## config.mk

```make
export PLATFORM = ihp-sg13g2
export DESIGN_NAME = vga_fix
export DESIGN_NICKNAME = d
export VERILOG_FILES = /design/src/rtl/vga_fix.sv
export SDC_FILE = /design/constraint.sdc
export NUM_CORES = 1
export LEC_CHECK = 0
export BUFFER_PORTS_ARGS = -buffer_cell sg13g2_buf_4
export CAP_MARGIN = 25
export CORE_MARGIN = 30
export CORE_UTILIZATION = 54
export CTS_BUF_LIST = sg13g2_buf_4 sg13g2_buf_8
export CTS_CLUSTER_DIAMETER = 150
export CTS_CLUSTER_SIZE = 5
export DETAILED_ROUTE_END_ITERATION = 10
export PLACE_DENSITY = 0.79
export SLEW_MARGIN = 20
export SYNTH_ARGS = -nofsm -noshare
export SYNTH_HDL_FRONTEND = slang
export SYNTH_SLANG_ARGS = --single-unit
```

## constraint.sdc

```tcl
create_clock -name clk -period 1.2 [get_ports clk]
set_clock_uncertainty 0.15 [all_clocks]
set_input_delay 0.24 -clock clk [delete_from_list [all_inputs] [get_ports clk]]
set_output_delay 0.24 -clock clk [all_outputs]
set_load 0.05 [all_outputs]
```

## src/rtl/vga_fix.sv

```systemverilog
// Static Pong frame on 640x480@60 VGA from a 100 MHz clock: sync generator plus pixel painter.
// Optional ROUND_BALL_EN masks the 8x8 ball with a round bitmap.
module vga_fix #(
    parameter int H_DISPLAY = 640,
    parameter int H_FRONT   = 16,
    parameter int H_RETRACE = 96,
    parameter int H_BACK    = 48,
    parameter int V_DISPLAY = 480,
    parameter int V_FRONT   = 10,
    parameter int V_RETRACE = 2,
    parameter int V_BACK    = 33,
    parameter int PIX_DIV   = 4
) (
    input  logic       clk,
    input  logic       reset,
    output logic       hsync,
    output logic       vsync,
    output logic [3:0] r,
    output logic [3:0] g,
    output logic [3:0] b
);

    localparam logic [1:0] DIV_LAST = 2'(PIX_DIV - 1);
    localparam logic [9:0] H_LAST   = 10'(H_DISPLAY + H_FRONT + H_RETRACE + H_BACK - 1);
    localparam logic [9:0] V_LAST   = 10'(V_DISPLAY + V_FRONT + V_RETRACE + V_BACK - 1);
    localparam logic [9:0] HS_START = 10'(H_DISPLAY + H_FRONT);
    localparam logic [9:0] HS_END   = 10'(H_DISPLAY + H_FRONT + H_RETRACE - 1);
    localparam logic [9:0] VS_START = 10'(V_DISPLAY + V_FRONT);
    localparam logic [9:0] VS_END   = 10'(V_DISPLAY + V_FRONT + V_RETRACE - 1);
    localparam logic [9:0] H_VIS    = 10'(H_DISPLAY - 1);
    localparam logic [9:0] V_VIS    = 10'(V_DISPLAY - 1);

    localparam logic [9:0] WALL_X_L = 10'd32;
    localparam logic [9:0] WALL_X_R = 10'd35;
    localparam logic [9:0] PAD_X_L  = 10'd600;
    localparam logic [9:0] PAD_X_R  = 10'd603;
    localparam logic [9:0] PAD_Y_T  = 10'd204;
    localparam logic [9:0] PAD_Y_B  = 10'd275;
    localparam logic [9:0] BALL_X_L = 10'd580;
    localparam logic [9:0] BALL_X_R = 10'd587;
    localparam logic [9:0] BALL_Y_T = 10'd238;
    localparam logic [9:0] BALL_Y_B = 10'd245;

    logic [1:0] div_q, div_d;
    logic [9:0] h_count_q, h_count_d;
    logic [9:0] v_count_q, v_count_d;
    logic       hsync_q, hsync_d;
    logic       vsync_q, vsync_d;
    logic       pixel_tick;
    logic       h_end, v_end;

    always_comb begin
        div_d      = div_q + 2'd1;
        pixel_tick = (div_q == DIV_LAST);
        h_end      = (h_count_q == H_LAST);
        v_end      = (v_count_q == V_LAST);
        h_count_d  = h_count_q;
        v_count_d  = v_count_q;
        if (pixel_tick) begin
            if (h_end) begin
                h_count_d = '0;
                v_count_d = v_end ? '0 : v_count_q + 10'd1;
            end else begin
                h_count_d = h_count_q + 10'd1;
            end
        end
        // Decode the next count so the registered sync lines up with it.
        hsync_d = !((h_count_d >= HS_START) && (h_count_d <= HS_END));
        vsync_d = !((v_count_d >= VS_START) && (v_count_d <= VS_END));
    end

    always_ff @(posedge clk) begin
        if (!reset) begin
            div_q     <= '0;
            h_count_q <= '0;
            v_count_q <= '0;
            hsync_q   <= 1'b0;
            vsync_q   <= 1'b0;
        end else begin
            div_q     <= div_d;
            h_count_q <= h_count_d;
            v_count_q <= v_count_d;
            hsync_q   <= hsync_d;
            vsync_q   <= vsync_d;
        end
    end

    assign hsync = hsync_q;
    assign vsync = vsync_q;

    logic video_on;
    logic wall_on, paddle_on, ball_box, ball_on;

    assign video_on = (h_count_q <= H_VIS) && (v_count_q <= V_VIS);

    assign wall_on = (h_count_q >= WALL_X_L) && (h_count_q <= WALL_X_R)
                  && (v_count_q <= V_VIS);

    assign paddle_on = (h_count_q >= PAD_X_L) && (h_count_q <= PAD_X_R)
                    && (v_count_q >= PAD_Y_T) && (v_count_q <= PAD_Y_B);

    assign ball_box = (h_count_q >= BALL_X_L) && (h_count_q <= BALL_X_R)
                   && (v_count_q >= BALL_Y_T) && (v_count_q <= BALL_Y_B);

`ifdef ROUND_BALL_EN
    logic [2:0] ball_row, ball_col;
    logic [7:0] rom_bits;

    assign ball_row = 3'(v_count_q - BALL_Y_T);
    assign ball_col = 3'(h_count_q - BALL_X_L);

    always_comb begin
        rom_bits = 8'hFF;
        unique case (ball_row)
            3'd0, 3'd7: rom_bits = 8'h3C;
            3'd1, 3'd6: rom_bits = 8'h7E;
            default:    rom_bits = 8'hFF;
        endcase
    end

    // Column 0 is the leftmost pixel, stored in the MSB.
    assign ball_on = ball_box && rom_bits[3'd7 - ball_col];
`else
    assign ball_on = ball_box;
`endif

    always_comb begin
        r = 4'h0;
        g = 4'h0;
        b = 4'h0;
        if (reset && video_on) begin
            if (wall_on) begin
                r = 4'hF;
            end else if (paddle_on) begin
                g = 4'hF;
            end else if (ball_on) begin
                b = 4'hF;
            end
        end
    end

endmodule

```

==> results.ini, run 1 <==
[power_and_ir_drop]
power-per-cell-area_nw_per_um2 = 383.3
leakagePower_nw = 86.33
finalPower_w = 0.001502
ir_worst_vdd_mv = 2.036

[sta]
slew_headroom_pct = 92.82
drv_slew = 0
hold_viol = 0
worst_pin_slew_ns = 0.1801
drv_fanout = 0
min_period_over_period_pct = 142.6
fmax_ghz = 0.5845
setup_ws_ns = -0.5107
post-route-min-period_ns = 1.711
rsz0062_at_grt = yes
setup_violations = 27

[floorplan]
initial_core_util_pct = 54.93
dieArea_um2 = 16560
core_um2 = 4638
die_y_um = 128.7
taps = 0
fp-row-count = 18
die_w_um = 128.7
io_pins = 16

[synthesis]
yosys_warnings = 1
yosysSeqAreaShare_pct = 46.15
syn_avg_cell_area_um2 = 15.82
synthesis.area_um2 = 2547
syn_inst = 161
yosysUniqueCellTypes = 25
ys_ff_latch = 24

[placement]
dp.cells = 245
dpl.hpwl_um = 4168
port-buffer-count = 15
gp_congestion = 0.4925
dpl_cell_area_um2 = 3333

[status]
status = finished, violations left
violations = negative setup slack

[worst_setup_path]
critPathKind = register to output port
path_cells = o21ai_1 -> nand3_1 -> or3_1 -> nor4_2 -> buf_4 -> buf_8
timing.critical_path.buf_inv = 2
worst_path_max_delay_cell = or3_1
crit_family = simple AND/OR/NAND/NOR gates
cp_max_fo = 4
worstPathRequired_ns = 0.81
endpoint_kind = output port
max_stage_delay_ns = 0.21
start_kind = register
cp.arrival_ns = 1.32

[clocking]
cts_tree = done
clkTransAtPathRegs_ns = 0.05
cts_buffers = 5
htreeDepth = 2
clock_sinks = 24
clk_path_buf_depth = 2
cts_hold_buf = 0
clk_latency_ns = 0.20
clockRootBuffer = buf_4

[drt]
drt-metal2-wl_um = 3506
route.metal3.wl_um = 2402
drt_iter0_markers = 149
vias_per_cell = 5.665
drt-pass1-iter-count = 4
wl_metal4_um = 945
highest_layer = Metal4
num_vias = 1524
ant_nets = 0
detail_route.wl_per_cell_um = 25.48
drc_errors = 0
wl_um = 6854

[grt]
grt_pass1_wl_um = 8971
antenna_found_initial = 0
grt-ovfl-total = 0
grt_pass1_vias = 1430
grt_max_degree = 9
grt_use_total_pct = 4.969

[final_layout]
design_area_um2 = 3919
stdcell_count = 269
layout-drive-gt1-share_pct = 27.14
nNetsFinal = 270
antennaDiodeCount = 0
area_delta_synth_final_pct = 53.85

[worst_hold_path]
hold_class = input port to register

[flow_run]
cap_violations = 0

area by class of cell:
type	count	area [um2]
clock buffer	5	72.58
clock inverter	3	16.33
fill	147	718.5
inverter	2	10.89
multi-input combinational	122	1344
sequential	24	1198
tie	24	174.2
timing repair buffer	89	1103
cells in the final DEF (no fill, tap or decap), drive strengths merged, types with 2 or more instances in the layout:
master and n:
o21ai 6, or3 2, buf 94, nand4 3
nand2b 5, nor4 5, a21oi 2, nor2 11
and3 3, dfrbpq 24, nor3 7, xor2 7
nand2 13, and2 18, tiehi 24, nor2b 7
nand3 14, xnor2 15, or4 2, inv 5
through the flow:
step	hold slack, ns	utilization (%)	setup TNS (ns)	setup slack, ns
after CTS	0.1505	80.16	-6.084	-0.4133
after global placement	0.1964	71.87	-3.068	-0.1806
after detailed placement	0.2105	71.87	-4.381	-0.2459
final	0.1645	84.51	-8.184	-0.5107
after global routing	0.1627	84.51	-10.17	-0.5791
after floorplan	0.1035	-	-4.925	-0.5162
routing by layer:
metal,up-vias,track usage [%]
Metal3,96,6.328
Metal5,-,0
Metal1,743,-
Metal2,685,14.00
Metal4,0,0.5430
cells by family after synthesis:
kind of cell    synth area share, %
buf+inv                       4.487
simple gates                  33.26
flops                         46.15
other cells                  0.2849
xor+xnor                      12.54
compound gates                3.275
cell usage after synthesis (all sizes together):
cell | number | area share, %
inv | 2 | 0.43
nor2b | 7 | 2.5
dfrbpq | 24 | 46
nand3 | 14 | 5.0
nor2 | 11 | 3.1
a21oi | 2 | 0.71
nand2 | 13 | 3.8
xnor2 | 15 | 8.5
nand4 | 3 | 1.3
nor3 | 7 | 2.5
or4 | 2 | 1.1
and2 | 18 | 6.4
o21ai | 6 | 2.1
and3 | 3 | 1.5
and4 | 1 | 0.64
xor2 | 7 | 4.0
nand2b | 5 | 1.8
nor4 | 5 | 2.6
or3 | 2 | 1.0
buf | 12 | 4.1
a22oi | 1 | 0.43
tiehi | 1 | 0.28
worst paths after layout:
| check | from | endpoint | slack [ns] | cells after the start |
|---|---|---|---|---|
| worst max register to register | v_count_q[6] | v_count_q[9] | -0.23 | 9 |
| worst min-delay path | reset | v_count_q[8] | 0.16 | 3 |
| worst min register to register | div_q[0] | div_q[0] | 0.24 | 2 |
| worst max-delay path | h_count_q[8] | g[2] | -0.51 | 6 |
power breakdown:
part | internal, W | total, W | switching (W)
logic | 0.0000222 | 0.0000620 | 0.0000398
clock network | 0.000162 | 0.000345 | 0.000184
registers | 0.00109 | 0.00109 | 0.00000341
total | 0.00128 | 0.00150 | 0.000227
repair_timing:
item	CTS	global route
cloned	0	0
endpoints found under the setup margin	28	29
pin swaps	15	12
gates resized for setup	30	21
setup buffers	12	9
worst reg2reg max path: stages, from the launching register on:
cell      delay, ns
dfrbpq_2       0.19
buf_1          0.07
nor3_1         0.16
buf_1          0.11
nand3_1        0.09
or4_1          0.21
o21ai_1        0.10
buf_2          0.11
buf_2          0.10
nor2_1         0.04
sequential cells by signal (all words and copies together) (netlist names):
register   count
div_q          2
h_count_q     10
hsync          1
v_count_q     10
vsync          1
No activity file was read; power rests on OpenSTA's default activity.
==> inputs of run 2 (changes only) <==
- GPL_TIMING_DRIVEN: default -> 0
==> run 2 against run 1 <==
The flow still finishes with violations (negative setup slack). Global-route usage is 0.056 points higher. Non-clock buffer count is 19 lower. Sequential cell count stayed put. Via count is 3.9% lower. First-iteration DRC count is 25% lower. Clock power is 3% higher. Fmax is 6.9% lower. Sequential share of layout area is 2.0 points higher. Register-to-register slack worse by 0.06 ns. Worst hold slack worse by 0.025 ns. Critical path depth stayed put. Cell area is 5.9% lower. Largest cell class unchanged.
==> results.ini, run 2 (synthesis results as in run 1) <==
[clocking]
clk_latency_ns = 0.20  ; about the same
clockRootBuffer = buf_4  ; unchanged
clkTransAtPathRegs_ns = 0.05  ; about the same
clk_path_buf_depth = 2  ; unchanged
cts_buffers = 5  ; unchanged
cts_tree = done  ; unchanged
htreeDepth = 2  ; unchanged
clock_sinks = 24  ; unchanged

[worst_setup_path]
reg2reg_slack_ns = -0.29  ; was -0.23 ns
start_kind = register  ; unchanged
cp_max_fo = 4  ; unchanged
cp.arrival_ns = 1.45  ; was 1.32 ns
endpoint_kind = output port  ; unchanged
rr_startpoint = h_count_q[5]  ; was v_count_q[6]
worstPathRequired_ns = 0.81  ; about the same
critPathKind = register to output port  ; unchanged
cp-endpoint = g[1]  ; was g[2]
cp-startpoint = h_count_q[8]  ; unchanged
ff2ff_path_depth = 9  ; unchanged
r2r_end = v_count_q[9]  ; unchanged

[grt]
grt-ovfl-total = 0  ; unchanged
grt_pass1_wl_um = 8942  ; was 8971 um
grt_use_total_pct = 5.025  ; was 4.969%
grt_max_degree = 9  ; unchanged
antenna_found_initial = 0  ; unchanged
grt_pass1_vias = 1387  ; was 1430

[sta]
holdWs_ns = 0.1398  ; was 0.1645 ns
post-route-min-period_ns = 1.837  ; was 1.711 ns
slew_headroom_pct = 89.59  ; was 92.82%
drv_slew = 0  ; unchanged
setup_violations = 27  ; unchanged
hold_viol = 0  ; unchanged
setup_ws_ns = -0.6367  ; was -0.5107 ns
fmax_ghz = 0.5444  ; was 0.5845 GHz
min_period_over_period_pct = 153.1  ; was 142.6%
rsz0062_at_grt = yes  ; unchanged
worst_pin_slew_ns = 0.2610  ; was 0.1801 ns
drv_fanout = 0  ; unchanged

[power_and_ir_drop]
seq_power_share_pct = 72.7  ; was 72.9%
netSwitchingPower_w = 0.0002325  ; was 0.0002267 W
power-per-cell-area_nw_per_um2 = 408.4  ; was 383.3 nW/um2
finalPower_w = 0.001506  ; was 0.001502 W
ir_worst_vdd_mv = 6.971  ; was 2.036 mV
p_comb_share_pct = 3.8  ; was 4.1%
p_int_w = 0.001274  ; was 0.001275 W
switching_share_pct = 15.44  ; was 15.10%
clockPowerShare_pct = 23.5  ; was 23.0%
leakagePower_nw = 94.29  ; was 86.33 nW

[placement]
dpl.hpwl_um = 3539  ; was 4168 um
port-buffer-count = 15  ; unchanged
dpl_cell_area_um2 = 3050  ; was 3333 um2
gp_congestion = 0.4933  ; was 0.4925
dp.cells = 202  ; was 245

[final_layout]
nNetsFinal = 251  ; was 270
design_area_um2 = 3689  ; was 3919 um2
stdcell_count = 250  ; was 269
antennaDiodeCount = 0  ; unchanged
mostFrequentLayoutCell = buf_1  ; unchanged
area_delta_synth_final_pct = 44.80  ; was 53.85%
reg_top3 = h_count_q x10, v_count_q x10, div_q x2  ; unchanged
layout-drive-gt1-share_pct = 35.20  ; was 27.14%
fin_util_pct = 79.54  ; was 84.51%
layout_common_cells = buf_1 (27), buf_2 (24), tiehi (24)  ; was buf_1 (52), tiehi (24), and2_1 (17)

[drt]
wl_um = 6172  ; was 6854 um
num_vias = 1465  ; was 1524
drt_iter0_markers = 112  ; was 149
ant_nets = 0  ; unchanged
drt-pass1-iter-count = 4  ; unchanged
detail_route.wl_per_cell_um = 24.69  ; was 25.48 um
drc_errors = 0  ; unchanged
vias_per_cell = 5.860  ; was 5.665

[floorplan]
fp-row-count = 18  ; unchanged
die_y_um = 128.7  ; unchanged
io_pins = 16  ; unchanged
die_w_um = 128.7  ; unchanged
core_um2 = 4638  ; unchanged
dieArea_um2 = 16560  ; unchanged
taps = 0  ; unchanged
initial_core_util_pct = 54.93  ; unchanged

[worst_hold_path]
hp-start = reset  ; unchanged
hold_path_depth = 3  ; unchanged
hold_class = input port to register  ; unchanged

[flow_run]
cap_violations = 0  ; unchanged

[status]
status = finished, violations left  ; unchanged
violations = negative setup slack  ; unchanged

[run 2: cell count changes in the layout (fill, tap and decap cells not counted), moves of 3 or more]
| cell | before | now |
|---|---|---|
| buf_1 | 52 | 27 |
| buf_2 | 16 | 24 |
| buf_16 | 6 | 2 |
| nor2_1 | 9 | 6 |
| nor2_2 | 2 | 5 |
[run 2: critical path, stage by stage (launching register included)]
cell and delay (ns):
dfrbpq_2 0.20, o21ai_1 0.13, nand3_1 0.17, or3_1 0.25
nor4_2 0.23, buf_4 0.18, buf_16 0.08
[run 2: layer usage]
metal	GRT usage, %	up-vias	wire length, um
Metal3	6.460	108	2093
Metal1	-	708	-
Metal2	13.92	649	3395
Metal5	0	-	0
Metal4	0.7145	0	683
[run 2: timing repair]
item	4_1_cts	5_1_grt
hold buffers	0	0
resized for setup	35	17
setup buffers	39	9
pin swaps	24	12
endpoints found under the hold margin	0	0
setup endpoints to repair	28	29
[run 2: area by class of cell]
| class | instances | area [um2] |
|---|---|---|
| Buffer | 11 | 107.1 |
| Sequential cell | 24 | 1201 |
| Clock buffer | 5 | 72.58 |
| Timing Repair Buffer | 59 | 743.9 |
| Fill cell | 163 | 948.9 |
| Inverter | 2 | 10.89 |
| Clock inverter | 3 | 16.33 |
| Multi-Input combinational cell | 122 | 1363 |
| Tie cell | 24 | 174.2 |
[run 2: per-stage QoR]
stage                     TNS [ns]  setup WS, ns
after global routing        -11.12       -0.7039
after detailed placement    -7.294       -0.3690
after global placement      -4.336       -0.3296
after floorplan             -4.925       -0.5162
after CTS                   -6.231       -0.4839
final                       -9.073       -0.6367
[run 2: power by group through the flow]
stage	clock network, W	registers [W]	logic (W)
floorplan	0	0.00112	0.0000253
global placement	0	0.00111	0.0000413
detailed placement	0	0.00111	0.0000434
CTS	0.000355	0.00110	0.0000510
global route	0.000395	0.00109	0.0000627
finish	0.000354	0.00110	0.0000567
[run 2: worst min path at each step]
stage / end / slack (ns)
floorplan: div_q[0] / 0.10
global placement: div_q[0] / 0.11
detailed placement: div_q[0] / 0.12
CTS: v_count_q[1] / 0.13
global route: v_count_q[1] / 0.13
finish: v_count_q[1] / 0.14
==> inputs of run 3 (changes only) <==
- SKIP_LAST_GASP: default -> 1
==> run 3 against run 2 <==
The run still ends with negative setup slack unresolved. Core utilization rose by 1.2 points. Global-route usage down 0.062 points. Die area unchanged. Critical endpoint unchanged. Wire length rose by 2.9%. Sequential power hardly changed. Count of clock-buffer cells in the layout did not move.
==> results.ini, run 3 (synthesis results as in run 1) <==
[sta]
min_period_over_period_pct = 147.0  ; was 153.1%
drv_slew = 0  ; unchanged
hold_viol = 0  ; unchanged
worst_pin_slew_ns = 0.2314  ; was 0.2610 ns
setup_ws_ns = -0.5641  ; was -0.6367 ns
post-route-min-period_ns = 1.764  ; was 1.837 ns
drv_fanout = 0  ; unchanged
setup_violations = 28  ; was 27
tns_ns = -8.301  ; was -9.073 ns
rsz0062_at_grt = yes  ; unchanged
slew_headroom_pct = 90.77  ; was 89.59%
holdWs_ns = 0.1396  ; was 0.1398 ns
fmax_ghz = 0.5669  ; was 0.5444 GHz

[grt]
grt-ovfl-total = 0  ; unchanged
grt_pass1_wl_um = 8834  ; was 8942 um
grt_pass1_vias = 1355  ; was 1387
use_metal2_pct = 14.29  ; was 13.92%
metal3_usage_pct = 6.460  ; unchanged
grt_use_total_pct = 4.963  ; was 5.025%
antenna_found_initial = 0  ; unchanged
use_metal4_pct = 0.05716  ; was 0.7145%
grt_max_degree = 9  ; unchanged
grt_busiest_layer = Metal2  ; unchanged

[final_layout]
fillers = 160  ; was 163
mostFrequentLayoutCell = buf_1  ; unchanged
nNetsFinal = 254  ; was 251
layout-drive-gt1-share_pct = 33.99  ; was 35.20%
layout_common_cells = buf_1 (34), tiehi (24), and2_1 (17), buf_2 (17), dfrbpq_2 (16)  ; was buf_1 (27), buf_2 (24), tiehi (24)
reg_top3 = h_count_q x10, v_count_q x10, div_q x2  ; unchanged
seq_area_um2 = 1205  ; was 1201 um2
antennaDiodeCount = 0  ; unchanged
design_area_um2 = 3743  ; was 3689 um2
area_delta_synth_final_pct = 46.94  ; was 44.80%
multi_input_area_um2 = 1364  ; was 1363 um2

[floorplan]
taps = 0  ; unchanged
initial_core_util_pct = 54.93  ; unchanged
die_w_um = 128.7  ; unchanged
dieArea_um2 = 16560  ; unchanged
die_y_um = 128.7  ; unchanged
core_um2 = 4638  ; unchanged
fp-row-count = 18  ; unchanged
io_pins = 16  ; unchanged

[worst_setup_path]
cp_max_fo = 4  ; unchanged
cp.arrival_ns = 1.37  ; was 1.45 ns
rr_startpoint = h_count_q[0]  ; was h_count_q[5]
reg2reg_slack_ns = -0.25  ; was -0.29 ns
worstPathRequired_ns = 0.81  ; about the same
start_kind = register  ; unchanged
r2r_end = v_count_q[9]  ; unchanged
ff2ff_path_depth = 7  ; was 9
endpoint_kind = output port  ; unchanged
critPathKind = register to output port  ; unchanged

[status]
status = finished, violations left  ; unchanged
violations = negative setup slack  ; unchanged

[drt]
drt_iter0_markers = 86  ; was 112
detail_route.wl_per_cell_um = 25.10  ; was 24.69 um
num_vias = 1452  ; was 1465
ant_nets = 0  ; unchanged
vias_per_cell = 5.739  ; was 5.860
drt-pass1-iter-count = 4  ; unchanged
drc_errors = 0  ; unchanged
wl_um = 6350  ; was 6172 um

[power_and_ir_drop]
leakagePower_nw = 91.71  ; was 94.29 nW
switching_share_pct = 15.66  ; was 15.44%
ir_worst_vdd_mv = 6.024  ; was 6.971 mV
clockPowerShare_pct = 23.8  ; was 23.5%
power-per-cell-area_nw_per_um2 = 403.4  ; was 408.4 nW/um2
seq_power_share_pct = 72.6  ; was 72.7%
p_comb_share_pct = 3.7  ; was 3.8%
p_int_w = 0.001273  ; was 0.001274 W
netSwitchingPower_w = 0.0002365  ; was 0.0002325 W

[flow_run]
cap_violations = 0  ; unchanged

[worst_hold_path]
hp-start = reset  ; unchanged
hold_path_depth = 3  ; unchanged
worstHoldEndpoint = v_count_q[1]  ; unchanged
hold_class = input port to register  ; unchanged

[clocking]
clk_latency_ns = 0.21  ; was 0.20 ns
cts_buffers = 5  ; unchanged
clkTransAtPathRegs_ns = 0.05  ; about the same
cts_tree = done  ; unchanged
htreeDepth = 2  ; unchanged
clock_sinks = 24  ; unchanged
clk_path_buf_depth = 2  ; unchanged
clockRootBuffer = buf_4  ; unchanged

[placement]
gp_congestion = 0.4933  ; unchanged
dpl.hpwl_um = 3539  ; unchanged
port-buffer-count = 15  ; unchanged
dpl_cell_area_um2 = 3050  ; unchanged

[run 3: cell type report]
type | count | area share [%]
Clock buffer | 5 | 1.939
Sequential cell | 24 | 32.19
Inverter | 2 | 0.2908
Clock inverter | 3 | 0.4363
Timing Repair Buffer | 62 | 21.18
Tie cell | 24 | 4.653
Multi-Input combinational cell | 122 | 36.45
Buffer | 11 | 2.860
[run 3: power by group through the flow]
stage | Sequential [W] | Combinational [W] | Clock [W]
global route | 0.00109 | 0.0000626 | 0.000397
CTS | 0.00110 | 0.0000510 | 0.000355
finish | 0.00110 | 0.0000559 | 0.000359
floorplan | 0.00112 | 0.0000253 | 0
global placement | 0.00111 | 0.0000413 | 0
detailed placement | 0.00111 | 0.0000434 | 0
[run 3: stage by stage]
step	cells	power (W)	setup WS, ns	util, %
4_1_cts	247	0.001502	-0.4839	77.62
2_1_floorplan	184	0.001141	-0.5162	-
3_3_place_gp	199	0.001152	-0.3296	65.30
5_1_grt	253	0.001553	-0.6531	80.71
6_report	253	0.001510	-0.5641	80.71
3_5_place_dp	202	0.001156	-0.3690	65.77
[run 3: worst max path at each step]
stage	from	end	slack, ns
global placement	v_count_q[5]	g[1]	-0.33
global route	v_count_q[6]	g[1]	-0.65
finish	v_count_q[5]	g[1]	-0.56
CTS	v_count_q[5]	g[1]	-0.48
floorplan	v_count_q[5]	g[1]	-0.52
detailed placement	h_count_q[5]	v_count_q[9]	-0.37
[run 3: repair_timing]
item	in CTS	in global routing
resized for setup	33	22
hold endpoints to repair	0	0
pin swaps	23	13
setup endpoints to repair	28	29
setup buffers	39	11
hold buffers	0	0
[run 3: worst max-delay path, cell delays in order, from the launching register on]
cell and delay (ns):
dfrbpq_2 0.19, and3_2 0.11, nand2_2 0.05, nand3_1 0.14, or3_1 0.23, nor4_2 0.20, buf_4 0.18, buf_16 0.08
[run 3: per-layer routing]
metal   vias up  routed length (um)
Metal5        -                   0
Metal4        0                 719
Metal3      102                2133
Metal2      639                3497
Metal1      711                   -
